$ cat src/rtl/mnacidpro_valve_sequencer.sv
// rtl/mnacidpro_valve_sequencer.sv - pneumatic valve/pump sequencer for the mnacidpro_pads purification protocol
// Optional abort/purge path enabled by defining MNACIDPRO_ABORT_EN.
module mnacidpro_valve_sequencer #(
  parameter int SIZE            = 2,
  parameter int PHASE_CYCLES    = 4,
  parameter int SETTLE_CYCLES   = 8,
  parameter int BEAD_STROKES    = 4,
  parameter int LYSIS_STROKES   = 8,
  parameter int WASH_STROKES    = 6,
  parameter int ELUTE_STROKES   = 4,
  parameter int COLLECT_STROKES = 2,
  parameter int CW              = (SIZE > 1) ? $clog2(SIZE) : 1
) (
  input  logic          clk,
  input  logic          rst_n,
  input  logic          start,
  input  logic [CW-1:0] chan,
`ifdef MNACIDPRO_ABORT_EN
  input  logic          abort,
  output logic          aborted,
`endif
  output logic          busy,
  output logic          done,
  output logic          lysis_ctrl,
  output logic          wash_ctrl,
  output logic          elute_ctrl,
  output logic          dead_end_ctrl,
  output logic          vertical_ctrl,
  output logic          horiz_ctrl,
  output logic          waste_ctrl,
  output logic          bead_ctrl,
  output logic          loop_exit_ctrl,
  output logic          bead_trap_ctrl,
  output logic          collect_ctrl,
  output logic [2:0]    pump,
  output logic [CW-1:0] collect_sel
);

  typedef enum logic [2:0] {
    S_IDLE,
    S_BEAD,
    S_LYSIS,
    S_WASH,
    S_ELUTE,
    S_COLLECT,
`ifdef MNACIDPRO_ABORT_EN
    S_PURGE,
`endif
    S_DONE
  } state_t;

  localparam int I_LYSIS = 10, I_WASH = 9, I_ELUTE = 8, I_DEAD_END = 7, I_VERTICAL = 6;
  localparam int I_HORIZ = 5, I_WASTE = 4, I_BEAD = 3, I_LOOP_EXIT = 2, I_BEAD_TRAP = 1;
  localparam int I_COLLECT = 0;

  localparam logic [15:0]   SETTLE_LAST = 16'(SETTLE_CYCLES - 1);
  localparam logic [15:0]   PHASE_LAST  = 16'(PHASE_CYCLES - 1);
  localparam logic [CW:0]   SIZE_W      = (CW+1)'(SIZE);
  localparam logic [CW-1:0] CHAN_MAX    = CW'(SIZE - 1);

  state_t        st, st_n;
  logic          pumping, pumping_n;
  logic [15:0]   cnt, cnt_n;
  logic [2:0]    phase, phase_n;
  logic [15:0]   strokes, strokes_n;
  logic [CW-1:0] chan_q, chan_n;
  logic [10:0]   valves;

  // Bits set in the mask are the valves vented (opened) in that state.
  function automatic logic [10:0] open_mask(input state_t s);
    logic [10:0] m;
    m = '0;
    case (s)
      S_BEAD:    begin m[I_BEAD] = 1'b1; m[I_HORIZ] = 1'b1; m[I_WASTE] = 1'b1; end
      S_LYSIS:   begin m[I_LYSIS] = 1'b1; m[I_VERTICAL] = 1'b1; m[I_LOOP_EXIT] = 1'b1; m[I_WASTE] = 1'b1; end
      S_WASH:    begin m[I_WASH] = 1'b1; m[I_HORIZ] = 1'b1; m[I_WASTE] = 1'b1; end
      S_ELUTE:   begin m[I_ELUTE] = 1'b1; m[I_DEAD_END] = 1'b1; m[I_LOOP_EXIT] = 1'b1; end
      S_COLLECT: begin m[I_COLLECT] = 1'b1; m[I_LOOP_EXIT] = 1'b1; end
`ifdef MNACIDPRO_ABORT_EN
      S_PURGE:   begin m[I_WASTE] = 1'b1; m[I_HORIZ] = 1'b1; end
`endif
      default:   m = '0;
    endcase
    return m;
  endfunction

  function automatic logic [15:0] stroke_last(input state_t s);
    case (s)
      S_BEAD:  return 16'(BEAD_STROKES - 1);
      S_LYSIS: return 16'(LYSIS_STROKES - 1);
      S_WASH:  return 16'(WASH_STROKES - 1);
      S_ELUTE: return 16'(ELUTE_STROKES - 1);
`ifdef MNACIDPRO_ABORT_EN
      S_PURGE: return 16'd1;
`endif
      default: return 16'(COLLECT_STROKES - 1);
    endcase
  endfunction

  function automatic state_t next_step(input state_t s);
    case (s)
      S_BEAD:  return S_LYSIS;
      S_LYSIS: return S_WASH;
      S_WASH:  return S_ELUTE;
      S_ELUTE: return S_COLLECT;
      default: return S_DONE;
    endcase
  endfunction

  // Never returns 000: every phase keeps at least one pump valve sealed.
  function automatic logic [2:0] pump_pattern(input logic [2:0] p);
    case (p)
      3'd0:    return 3'b101;
      3'd1:    return 3'b100;
      3'd2:    return 3'b110;
      3'd3:    return 3'b010;
      3'd4:    return 3'b011;
      3'd5:    return 3'b001;
      default: return 3'b111;
    endcase
  endfunction

  function automatic logic is_active(input state_t s);
    return (s != S_IDLE) && (s != S_DONE);
  endfunction

  always_comb begin
    st_n      = st;
    pumping_n = pumping;
    cnt_n     = cnt;
    phase_n   = phase;
    strokes_n = strokes;
    chan_n    = chan_q;
    case (st)
      S_IDLE: begin
        if (start) begin
          st_n      = S_BEAD;
          pumping_n = 1'b0;
          cnt_n     = '0;
          phase_n   = '0;
          strokes_n = '0;
          chan_n    = ({1'b0, chan} >= SIZE_W) ? CHAN_MAX : chan;
        end
      end
      S_DONE: st_n = S_IDLE;
      default: begin
        if (!pumping) begin
          if (cnt == SETTLE_LAST) begin
            pumping_n = 1'b1;
            cnt_n     = '0;
          end else begin
            cnt_n = cnt + 16'd1;
          end
        end else if (cnt != PHASE_LAST) begin
          cnt_n = cnt + 16'd1;
        end else begin
          cnt_n = '0;
          if (phase != 3'd5) begin
            phase_n = phase + 3'd1;
          end else begin
            phase_n = '0;
            if (strokes != stroke_last(st)) begin
              strokes_n = strokes + 16'd1;
            end else begin
              strokes_n = '0;
              pumping_n = 1'b0;
              st_n      = next_step(st);
            end
          end
        end
`ifdef MNACIDPRO_ABORT_EN
        // Purge pumps straight away; the valve map change is to a drain path.
        if (abort && st != S_PURGE) begin
          st_n      = S_PURGE;
          pumping_n = 1'b1;
          cnt_n     = '0;
          phase_n   = '0;
          strokes_n = '0;
        end
`endif
      end
    endcase
  end

  always_ff @(posedge clk or negedge rst_n) begin
    if (!rst_n) begin
      st          <= S_IDLE;
      pumping     <= 1'b0;
      cnt         <= '0;
      phase       <= '0;
      strokes     <= '0;
      chan_q      <= '0;
      valves      <= '1;
      pump        <= 3'b111;
      busy        <= 1'b0;
      done        <= 1'b0;
      collect_sel <= '0;
`ifdef MNACIDPRO_ABORT_EN
      aborted     <= 1'b0;
`endif
    end else begin
      st          <= st_n;
      pumping     <= pumping_n;
      cnt         <= cnt_n;
      phase       <= phase_n;
      strokes     <= strokes_n;
      chan_q      <= chan_n;
      valves      <= ~open_mask(st_n);
      pump        <= (pumping_n && is_active(st_n)) ? pump_pattern(phase_n) : 3'b111;
      busy        <= is_active(st_n);
      done        <= (st_n == S_DONE);
      collect_sel <= (st_n == S_COLLECT) ? chan_n : '0;
`ifdef MNACIDPRO_ABORT_EN
      aborted     <= (st == S_PURGE) && (st_n == S_DONE);
`endif
    end
  end

  assign lysis_ctrl     = valves[I_LYSIS];
  assign wash_ctrl      = valves[I_WASH];
  assign elute_ctrl     = valves[I_ELUTE];
  assign dead_end_ctrl  = valves[I_DEAD_END];
  assign vertical_ctrl  = valves[I_VERTICAL];
  assign horiz_ctrl     = valves[I_HORIZ];
  assign waste_ctrl     = valves[I_WASTE];
  assign bead_ctrl      = valves[I_BEAD];
  assign loop_exit_ctrl = valves[I_LOOP_EXIT];
  assign bead_trap_ctrl = valves[I_BEAD_TRAP];
  assign collect_ctrl   = valves[I_COLLECT];

endmodule

$ cat config.mk
export PLATFORM = asap7
export DESIGN_NAME = mnacidpro_valve_sequencer
export DESIGN_NICKNAME = d
export VERILOG_FILES = /design/src/rtl/mnacidpro_valve_sequencer.sv
export SDC_FILE = /design/constraint.sdc
export NUM_CORES = 1
export LEC_CHECK = 0
export ABC_AREA = 1
export BUFFER_PORTS_ARGS = -buffer_cell BUFx2_ASAP7_75t_R
export CORE_MARGIN = 1
export CORE_UTILIZATION = 50
export CORNER = TC
export DETAILED_ROUTE_END_ITERATION = 7
export PLACE_DENSITY_LB_ADDON = 0.2
export SYNTH_ARGS = -nofsm -noshare
export SYNTH_HDL_FRONTEND = slang
export SYNTH_SLANG_ARGS = --single-unit
export TNS_END_PERCENT = 10
$ cat constraint.sdc
# times in ps, capacitances in fF
create_clock -name clk -period 560 [get_ports clk]
set_input_delay 84 -clock clk [delete_from_list [all_inputs] [get_ports clk]]
set_output_delay 84 -clock clk [all_outputs]
set_load 1 [all_outputs]
# ---- Word level (Yosys, flattened, before mapping)
# Cells that the tools add are included.
dict set report classes {
  n_eq_ne 24
  addsub 3
  n_bitwise 2
  muxes 47
  div_mod_pow 0
  n_reduce_logical 13
  order_cmp 0
  shifts 0
  mul 0
}
# operator n
set ops {}
lappend ops {{$mux 16} 12}
lappend ops {{$pmux 16 s2} 2}
lappend ops {{$add 16x1->16 const B} 2}
lappend ops {{$mux 3} 10}
lappend ops {{$eq 3x3->1 const B} 7}
lappend ops {{$eq 3x2->1 const B} 6}
lappend ops {{$pmux 3 s6} 1}
lappend ops {{$eq 16x3->1 const B} 1}
lappend ops {{$mux 1} 16}
lappend ops {{$ne 16x16->1} 1}
lappend ops {{$ne 16x2->1 const B} 1}
lappend ops {{$pmux 3 s2} 2}
lappend ops {{$pmux 3 s4} 1}
lappend ops {{$not 11->11} 1}
lappend ops {{$eq 3x1->1 const B} 3}
lappend ops {{$pmux 3 s3} 1}
lappend ops {{$logic_not 3->1} 2}
lappend ops {{$ne 3x3->1 const B} 2}
lappend ops {{$reduce_or 2->1} 3}
lappend ops {{$reduce_or 3->1} 2}
lappend ops {{$reduce_and 5->1} 1}
lappend ops {{$ne 2x1->1 const B} 2}
lappend ops {{$add 3x1->3 const B} 1}
lappend ops {{$reduce_bool 3->1} 1}
lappend ops {{7 further kinds} 8}
dict set report word_totals {
  output_inout_bits 17
  latch_bits 0
  input_bits 4
  wordCells 100
  n_memories 0
  ff_bits 57
  ram_bits 0
  rom_bits 0
}

# ---- Longest topological paths before layout
# Gate-level depths: netlist of the first run.
dict set report depth {
  word_depth 17
  ltp_mapped 13
}

# ---- Worst setup path before layout of the first run
# Ideal clock, no wire load.
dict set report synth_timing {
  path_type {register to register}
  start {register st[1]}
  end {register collect_sel}
  required_time_ps 533.3
  setup_time_ps 26.7
  synth_period_minus_slack_ps 330.0
  arrival_time_ps 303.3
  stages_incl_launch_ff 13
  path_buffers 0
  setup_slack_ps 230.0
  path_cell_list {DFFASRHQNx1 -> INVx2 -> NAND2x2 -> AND2x2 -> OAI21x1 -> NOR2x1 -> NAND2x2 -> NOR2x2 -> INVx2 -> NAND2x1 -> NAND2x2 -> INVx3 -> NOR3x1}
}
dict set report synth_between {
  elab_chain_cells 15
  word_cells_on_any_way 23
  cone_classes {eq/ne (7); mux (14); reduce/logical (2)}
}
# item line_no
set synth_rtl {}
lappend synth_rtl {{from (decl)} 61} ;# state_t st, st_n;
lappend synth_rtl {{from (signal assigned)} 202} ;# st <= st_n;
lappend synth_rtl {{$eq 3x3->1 or $eq 3x1->1 (tied branches)} {88, 101}}
lappend synth_rtl {{$reduce_or 2->1 (no line)} -}
lappend synth_rtl {{$pmux 3 s3} 88} ;# case (s)
lappend synth_rtl {{$mux 16} 158} ;# if (phase != 3'd5) begin
lappend synth_rtl {{$mux 16} 154} ;# end else if (cnt != PHASE_LAST) begin
lappend synth_rtl {{$mux 16} 147} ;# if (!pumping) begin
lappend synth_rtl {{$mux 16} 134} ;# case (st)
lappend synth_rtl {{$ne 16x16->1} 162} ;# if (strokes != stroke_last(st)) begin
lappend synth_rtl {{$mux 3} 162}
lappend synth_rtl {{$mux 3} 158}
lappend synth_rtl {{$mux 3} 154}
lappend synth_rtl {{$mux 3} 147}
lappend synth_rtl {{$pmux 3 s2 (*)} 134}
lappend synth_rtl {{via st_n[0]} 61}
lappend synth_rtl {{$eq 3x3->1 (*)} 212} ;# collect_sel <= (st_n == S_COLLECT) ? chan_n : '0;
lappend synth_rtl {{$mux 1 (*)} 212}
lappend synth_rtl {{to (signal assigned)} 212}
lappend synth_rtl {{to (decl)} 36} ;# output logic [CW-1:0] collect_sel
# The timed path passes the listed nets; every way through them passes the cells marked *. The select of a mux whose other input is x is not followed.
# A chain may end at the register's enable or synchronous reset.

# ---- Final worst setup path of the first run
dict set report layout_timing {
  start {register st[2]}
  end {register strokes[12]}
}
dict set report layout_between {
  elab_chain_cells 13
  word_cells_on_any_way 24
  cone_classes {eq/ne (9); mux (10); bitwise (1); reduce/logical (4)}
}
# item line_no
set layout_rtl {}
lappend layout_rtl {{$eq 3x3->1 or $eq 3x1->1 (tied branches)} 88}
lappend layout_rtl {{$reduce_or 2->1 (no line)} -}
lappend layout_rtl {{$pmux 3 s3} 88}
lappend layout_rtl {{$mux 16} 158}
lappend layout_rtl {{$mux 16} 154}
lappend layout_rtl {{$mux 16} 147}
lappend layout_rtl {{$mux 16} 134}
lappend layout_rtl {{$ne 16x16->1} 162}
lappend layout_rtl {{$mux 16} 162}
lappend layout_rtl {{$mux 16} 158}
lappend layout_rtl {{$mux 16} 154}
lappend layout_rtl {{$mux 16} 147}
lappend layout_rtl {{$pmux 16 s2} 134}
lappend layout_rtl {{to (signal assigned)} 206} ;# strokes <= strokes_n;
lappend layout_rtl {{to (decl)} 65} ;# logic [15:0] strokes, strokes_n;
# Parallel ways exist; a longest one is shown, timed or not. The select of a mux whose other input is x is not followed.

==> results of run 1 <==
[metrics by stage]
stage / worst slack (ps) / hold WS (ps) / instances / total power [mW] / util
finish: 153 / 55.1 / 510 / 0.132 / 0.570
global route: 136 / 53.3 / 510 / 0.137 / 0.570
CTS: 156 / 54.3 / 510 / 0.134 / 0.570
detailed placement: 165 / 66.6 / 502 / 0.0859 / 0.563
global placement: 175 / 65.8 / 502 / 0.0859 / 0.563
floorplan: 230 / 57.3 / 421 / 0.0831 / -
[per-layer routing]
metal,vias to the layer above,routed length (um),GRT usage
M1,1221,-,-
M2,1710,302,0.163
M3,112,381,0.146
M4,12,60,0.0168
M5,0,10,0.0138
M6,0,0,0
M7,-,0,0
[worst max-delay path by stage]
stage	slack (ps)	from	cells after the start	end
2_1_floorplan	230	st[1]	12	collect_sel
3_3_place_gp	175	st[2]	7	strokes[12]
3_5_place_dp	165	st[1]	7	strokes[12]
4_1_cts	156	st[2]	7	strokes[12]
5_1_grt	136	st[2]	7	strokes[1]
6_report	153	st[2]	7	strokes[12]
[report_power, final]
group / switching (mW) / internal, mW
clock network: 0.0365 / 0.0126
logic: 0.00507 / 0.000445
registers: 0 / 0.0773
total: 0.0415 / 0.0904
[kinds of logic (layout without fill, tap and decap cells)]
family          count (synthesis)  after routing
simple gates                  163            163
other cells                     1             55
xor+xnor                        5              5
buf+inv                        78             95
flops                          54             54
compound gates                 66             66
[state kept, by name, summed over array words and instances, names as in the netlist]
signal	flops
cnt	16
strokes	16
valves	8
phase	3
pump	3
st	3
busy	1
chan_q	1
collect_sel	1
done	1
pumping	1
[critical path, cell delays in order (launching register included)]
cell,delay (ps)
DFFASRHQNx1,104
INVx1,26
AND3x1,28
AO21x1,48
AOI21x1,61
INVx2,49
NOR2x1,42
AOI211x1,22
[layout make-up]
| cell class | count | area, um^2 |
|---|---|---|
| well taps | 72 | 2.10 |
| inverters | 67 | 3.12 |
| flip-flops and latches | 54 | 20.5 |
| clock buffers | 6 | 0.437 |
| clock inverters | 2 | 0.160 |
| fillers | 526 | 41.1 |
| repair buffers | 20 | 1.47 |
| tie cells | 55 | 2.41 |
| multi-input cells | 234 | 24.3 |
[cells in the final DEF (no fill, tap or decap)]
cell,instances
AO21x1,17
XNOR2x1,1
AO32x1,1
XOR2x2,3
TIEHIx1,55
DFFASRHQNx1,54
AND2x4,1
NOR2x1,39
NAND3x2,1
INVx1,58
NOR2x2,1
AOI211x1,4
AND4x1,3
AND3x1,15
INVx2,6
BUFx2,25
BUFx3,1
NAND2x1,53
OR3x1,2
OAI22x1,2
OAI21x1,18
AOI21x1,15
OA211x2,2
NAND3x1,8
INVx4,2
OR2x2,3
NAND2x2,5
OA21x2,7
XOR2x1,1
INVx3,3
AND2x2,23
OR4x1,2
NOR3x1,7
==> metrics.md, run 1 <==
| Metric | Value |
|---|---|
| Final hold vios | 0 |
| Flops & latches, synth | 54 |
| Worst-margin pin slew | about 210 ps |
| Clock Pin Slew Worst Setup and Hold Paths | approximately 50 ps |
| Synth warn | 1 |
| Main synth FF type | DFFASRHQNx1 |
| Adder-cell share of the synthesized area | 0 |
| FF-to-FF End | strokes[12] |
| Hpwl dp | approximately 590 um |
| Avg Inst Size Synth | 0.133 um^2 |
| Postcts setup bufs | 0 |
| Via/cell ratio | approximately 6 |
| Port bufs | 19 |
| Count leader, synth | INVx1 |
| Power density over the cells | approximately 2400 nW/um^2 |
| Post-synthesis compound-gate area fraction | 0.151 |
| Syn Std Cell Area | slightly below 50 um^2 |
| Largest family of logic cells by synthesized area | simple AND/OR/NAND/NOR gates |
| CTS resizes | 0 |
| Final setup viols | 0 |
| Largest net degree at the start of global routing | 45 |
| Die Footprint | around 140 um^2 |
| GRT Total Usage | 0.0697 |
| # diodes | 0 |
| Max Slew Vio Count | 0 |
| Fin nets | 441 |
| R2R setup slack | around 150 ps |
| Max Buffers Root-to-Sink | 2 |
| Top cell type's share of synthesized area | 0.419 |
| Clock latency on the worst-skew pair | between 60 and 70 ps |
| Die width | between 10 and 15 um |
| Synth area leaders | DFFASRHQNx1, NAND2x1, NOR2x1, INVx1, OAI21x1 |
| Synth top cells by count | INVx1, DFFASRHQNx1, NAND2x1 |
| CTS tree | built |
| Critical path startpoint category | flop |
| Sequential area share after synthesis | 0.419 |
| DP Area | about 54 um^2 |
| WL per Instance | ~1.5 um |
| I/O pins | 21 |
| Slew margin rel. | 0.338 |
| Status | completed |
| Num CTS Buffers | 5 |
| Cell chosen for the clock root | BUFx2 |
| Core area | between 90 and 100 um^2 |
| Final Critical Period | approximately 410 ps |
| Reg2reg path depth | 7 |
| Final wirelength | 755 um |
| Maximum vdd drop | about 1.0 mV |
| RR Startpoint | st[2] |
| Count of clock tree sinks | 54 |
| Max Clk Rate | around 2.5 GHz |
| Row cnt | 36 |
| Async set-reset flop share out of synthesis | 1.00 |
| Simple-gate area share of the yosys netlist | 0.328 |
| Crit path kind | flop to flop |
| Share of layout cells above drive strength 1 | 0.189 |
| CP endpoint kind | flop |
| First-pass GRT wire length | approximately 1300 um |
| Total grt overflow | 0 |
| Antenna Nets Post-Route | 0 |
| DRT Pass-1 Iters | 2 |
| Min-delay worst type | input pin to async pin |
| Die H | 11.9 um |
| Xor/xnor cell area share of the yosys netlist | 0.0170 |
| Drc violations | 0 |
| CTS Hold Bufs | 0 |
| Vias in the first global route | 2775 |
| Tcrit/Tclk final | 0.726 |
| Worst EP arrival | approximately 450 ps |
| Data required, critical path | roughly 600 ps |
| CP max FO | 13 |
| Via count | roughly 3000 |
| Max-Cap Viols | 0 |
| Synth cell types | 35 |
| Post-Route Skew | around 7.4 ps |
| RePlAce Congestion | approximately 0.57 |
| LEAKAGE | 43.3 nW |
| Post-Syn Instances | 367 |
| Fin area | roughly 54 um^2 |
| RSZ-0062 raised after global routing | false |
| Leading area contributor after synthesis | DFFASRHQNx1 |
| H-Tree Depth | 2 |
| Initial core utilization | 0.511 |
| Layout area overhead | 11.5% |
| Final TNS setup | 0 ps |
| DR iter-0 viols | 39 |
Note: power is estimated with default switching activity, not from simulation.
==> run 2, diff against run 1 <==
- clock period: 560 -> 410 ps (I/O delays scaled with it)
==> metrics.md, run 2 (same netlist as run 1, synthesis figures left out) <==
| Metric | Value |
|---|---|
| Max Slew Vio Count | 0 |
| H-Tree Depth | 2 |
| Largest net degree at the start of global routing | between 40 and 50 |
| GRT M2 Usage | 0.159 |
| Min-delay worst type | input pin to async pin |
| Max Clk Rate | 2.70 GHz |
| Post-Layout Cell Count | a little over 500 |
| DP Worst Slack | approximately 44 ps |
| Drc violations | 0 |
| CP max FO | 8 |
| Wl on M2 | 282 um |
| Reg power frac | 0.568 |
| Final hold vios | 0 |
| Port bufs | 19 |
| Initial core utilization | 0.511 |
| Worst EP arrival | 417 ps |
| Switch Pwr | around 63 uW |
| Final wirelength | between 700 and 800 um |
| GRT Total Usage | 0.0722 |
| GR Util M3 | 0.161 |
| Max Buffers Root-to-Sink | 2 |
| Clock latency on the worst-skew pair | approximately 64 ps |
| P_int | between 100 and 150 uW |
| RSZ-0062 raised after global routing | false |
| Clk pwr share | 0.391 |
| Die Footprint | about 140 um^2 |
| Via/cell ratio | 5.96 |
| Final Hold Slack | around 27 ps |
| # diodes | 0 |
| Share of layout cells above drive strength 1 | 0.191 |
| Switch share | 0.336 |
| Slew margin rel. | 0.383 |
| Maximum vdd drop | around 1.5 mV |
| Clock Pin Slew Worst Setup and Hold Paths | 54 ps |
| Cell chosen for the clock root | BUFx2 |
| Crit path kind | flop to flop |
| Status | completed |
| M4 Wirelength | around 63 um |
| Commonest non-fill, non-tap cells in the layout | INVx1, TIEHIx1, DFFASRHQNx1, NAND2x1, NOR2x1 |
| Antenna Nets Post-Route | 0 |
| Total grt overflow | 0 |
| Vias in the first global route | between 2000 and 3000 |
| Final TNS setup | 0 ps |
| WL per Instance | approximately 1.5 um |
| LEAKAGE | 43.6 nW |
| Final Critical Period | between 300 and 400 ps |
| Layout area overhead | 12.2% |
| Core area | ~96 um^2 |
| Power density over the cells | about 3400 nW/um^2 |
| Num CTS Buffers | 5 |
| GRT M4 Usage | 0.0174 |
| RePlAce Congestion | roughly 0.57 |
| Data required, critical path | about 460 ps |
| Via count | between 3000 and 4000 |
| Hpwl dp | between 500 and 600 um |
| Regs by FF count | cnt: 16 flops, strokes: 16 flops, valves: 8 flops |
| Tcrit/Tclk final | 0.902 |
| DR iter-0 viols | between 50 and 60 |
| Gate power share | 0.041 |
| CP endpoint kind | flop |
| Postcts setup bufs | 0 |
| Max-Cap Viols | 0 |
| CTS tree | built |
| CTS resizes | 0 |
| DRT Pass-1 Iters | 3 |
| Count of clock tree sinks | 54 |
| CTS Hold Bufs | 0 |
| Final WS setup | approximately 40 ps |
| Critical path startpoint category | flop |
| Dpl cells | 503 |
| Row cnt | 36 |
| Final setup viols | 0 |
| Fin nets | approximately 440 |
| First-pass GRT wire length | roughly 1300 um |
| Worst-margin pin slew | 197 ps |
| I/O pins | 21 |
| Post-Route Skew | between 8 and 9 ps |
| Die width | 11.9 um |
| Die H | between 10 and 15 um |
| M3 routed WL | 408 um |
| Most Crowded Layer GR | M3 |
| Most common cell after layout, fill and taps aside | INVx1 |
[run 2: final cells by class]
class / count / area (um^2)
Clock buffer: 5 / 0.365
Clock inverter: 3 / 0.496
Fill cell: 517 / 40.8
Inverter: 67 / 3.12
Multi-Input combinational cell: 234 / 24.3
Sequential cell: 54 / 20.5
Tap cell: 72 / 2.10
Tie cell: 55 / 2.41
Timing Repair Buffer: 21 / 1.56
[run 2: stage by stage]
stage	utilization	area (um^2)	total power [mW]
after floorplan	-	51.2	0.113
after detailed placement	0.564	53.9	0.117
after global placement	0.564	53.9	0.117
after global routing	0.573	54.8	0.191
final	0.573	54.8	0.186
after CTS	0.573	54.8	0.187
[run 2: path summary, 6_finish.rpt]
check,to,depth (start not counted),slack (ps),start
worst min register to register,strokes[10],1,65,strokes[10]
worst min-delay path,cnt[8],1,27,rst_n
worst max register to register,pump[2],9,40,st[2]
min in group clk,chan_q,4,28,chan
max in group asynchronous,strokes[14],2,275,rst_n
worst max-delay path,pump[2],9,40,st[2]
[run 2: worst max-delay path, stage by stage, from the launching register on]
cell         delay [ps]
DFFASRHQNx1         106
INVx1                25
AND3x1               28
AO21x1               45
INVx1                50
NAND2x1              35
OAI21x1              25
OAI21x1              17
INVx1                12
NAND2x1              10
[run 2: power by group through the flow]
stage	combinational, mW	sequential, mW	clock [mW]
global placement	0.00746	0.110	0
floorplan	0.00357	0.110	0
finish	0.00762	0.106	0.0728
CTS	0.00753	0.106	0.0739
global route	0.00842	0.106	0.0773
detailed placement	0.00752	0.110	0
[run 2: layer usage]
layer	vias to the layer above	part of all wire
M1	1222	-
M7	-	0
M6	0	0
M4	10	0.082
M5	0	0.012
M2	1698	0.37
M3	117	0.53
==> run 3, diff against run 2 <==
- GPL_TIMING_DRIVEN: default -> 0
- SETUP_SLACK_MARGIN: default -> 30.0
==> metrics.md, run 3 (same netlist as run 1, synthesis figures left out) <==
| Metric | Value |
|---|---|
| Status | completed |
| DP Area | about 55 um^2 |
| Drc violations | 0 |
| Count of clock tree sinks | 54 |
| RR Startpoint | cnt[0] |
| GRT Total Usage | 0.0680 |
| Area occupied by multi-input gates | roughly 24 um^2 |
| M3 routed WL | between 300 and 400 um |
| Data required, critical path | between 400 and 500 ps |
| Vias in the first global route | between 2000 and 3000 |
| First-pass GRT wire length | about 1300 um |
| Share of layout cells above drive strength 1 | 0.209 |
| Tcrit/Tclk final | 0.893 |
| Crit path cell chain | NOR2x1 > INVx1 > NOR2x1 > NAND2x1 > NOR2x1 > NAND3x2 > AOI21x1 > INVx2 > BUFx3 > NOR2x1 > AOI211x1 |
| Most common cell on crit path | NOR2x1 |
| Initial core utilization | 0.511 |
| Most common cell after layout, fill and taps aside | INVx1 |
| # diodes | 0 |
| RSZ-0062 raised after global routing | true |
| DR iter-0 viols | 58 |
| Power density over the cells | 3230 nW/um^2 |
| Layout area overhead | 13.5% |
| DRT Pass-1 Iters | 2 |
| I/O pins | 21 |
| CP endpoint kind | flop |
| CP max stage cell | DFFASRHQNx1 |
| Worst hold path depth | 4 |
| Fin area | between 50 and 60 um^2 |
| H-Tree Depth | 2 |
| Register area | 20.5 um^2 |
| Fin nets | 452 |
| Clock latency on the worst-skew pair | 60 ps |
| Min-delay worst type | input pin to flop |
| Die Footprint | ~140 um^2 |
| Critical path startpoint category | flop |
| M4 Wirelength | 47 um |
| Hpwl dp | around 560 um |
| CP startpoint | cnt[0] |
| CTS tree | built |
| Max-Cap Viols | 0 |
| Max Clk Rate | ~2.7 GHz |
| CP max FO | 10 |
| R2R setup slack | 44 ps |
| Max Buffers Root-to-Sink | 2 |
| Final hold vios | 0 |
| WL per Instance | roughly 1.4 um |
| Commonest non-fill, non-tap cells in the layout | INVx1, TIEHIx1, DFFASRHQNx1, NAND2x1, NOR2x1 |
| Final Hold Slack | between 30 and 40 ps |
| CTS Hold Bufs | 0 |
| Max Slew Vio Count | 0 |
| Fillers | between 500 and 600 |
| Die H | around 12 um |
| CP endpoint | strokes[3] |
| LEAKAGE | 45.6 nW |
| Largest net degree at the start of global routing | 55 |
| Final wirelength | 728 um |
| Max layer used | M5 |
| Worst-margin pin slew | 292 ps |
| Reg2reg path depth | 11 |
| RePlAce Congestion | ~0.54 |
| Worst EP arrival | 405 ps |
| Worst Path Buf+Inv | 3 |
| Crit path kind | flop to flop |
| Row cnt | 36 |
| CP max stage delay | slightly above 80 ps |
| Maximum vdd drop | about 1.4 mV |
| Regs by FF count | cnt: 16 flops, strokes: 16 flops, valves: 8 flops |
| Num CTS Buffers | 5 |
| Cell family with most CP delay | simple AND/OR/NAND/NOR gates |
| Total grt overflow | 0 |
| Via count | 3000 |
| Via/cell ratio | 5.76 |
| Final WS setup | between 40 and 50 ps |
| Core area | approximately 96 um^2 |
| Final setup viols | 0 |
| Final TNS setup | 0 ps |
| Slew margin rel. | 0.0886 |
| Wl on M2 | 286 um |
| Final total power | around 180 uW |
| Final Critical Period | approximately 370 ps |
| DP Worst Slack | ~48 ps |
| FF-to-FF End | strokes[3] |
| Die width | 11.9 um |
| CTS resizes | 0 |
| Antenna Nets Post-Route | 0 |
| Post-Route Skew | 7.92 ps |
| Port bufs | 19 |
| Instance count on the critical path | 11 |
| Cell chosen for the clock root | BUFx2 |
| Clock Pin Slew Worst Setup and Hold Paths | around 49 ps |
==> run 3: where the power goes <==
part / switching, mW / internal [mW] / leakage, nW
Clock: 0.0487 / 0.0172 / 0.588
Sequential: 0 / 0.106 / 9.29
Combinational: 0.00689 / 0.000537 / 35.8
==> run 3: final cells by class <==
| cell class | count | share of cell area |
|---|---|---|
| well taps | 72 | 0.0379 |
| clock buffers | 6 | 0.00789 |
| tie cells | 55 | 0.0434 |
| flip-flops and latches | 54 | 0.369 |
| repair buffers | 20 | 0.0276 |
| multi-input cells | 234 | 0.438 |
| plain buffers | 11 | 0.0168 |
| clock inverters | 2 | 0.00289 |
| inverters | 67 | 0.0563 |
==> run 3: per-stage QoR <==
step	util	cells
6_report	0.580	521
5_1_grt	0.580	521
4_1_cts	0.579	520
3_5_place_dp	0.572	512
3_3_place_gp	0.572	512
2_1_floorplan	-	421
==> run 3: worst reg2reg max path, delay by kind of cell, from the launching register on <==
kind                   cells  stage delay (ps)
AND/OR/NAND/NOR            6              150
flip-flops                 1               81
buffers and inverters      3               65
AO/OA/AOI/OAI              2               50
==> run 3: timing repair <==
action | CTS | global route
endpoints found under the setup margin | 0 | 4
setup buffers | 0 | 1
hold endpoints to repair | 0 | 0
==> run 3: how the worst min path moves through the flow <==
stage / to / start
global route: chan_q / chan
detailed placement: cnt[0] / cnt[0]
global placement: cnt[0] / cnt[0]
floorplan: pump[0] / rst_n
CTS: chan_q / chan
finish: chan_q / chan
==> run 3: routing by layer <==
layer,track usage,up-vias
M6,0,0
M1,-,1242
M7,0,-
M5,0.0138,0
M2,0.153,1649
M3,0.147,99
M4,0.0171,10
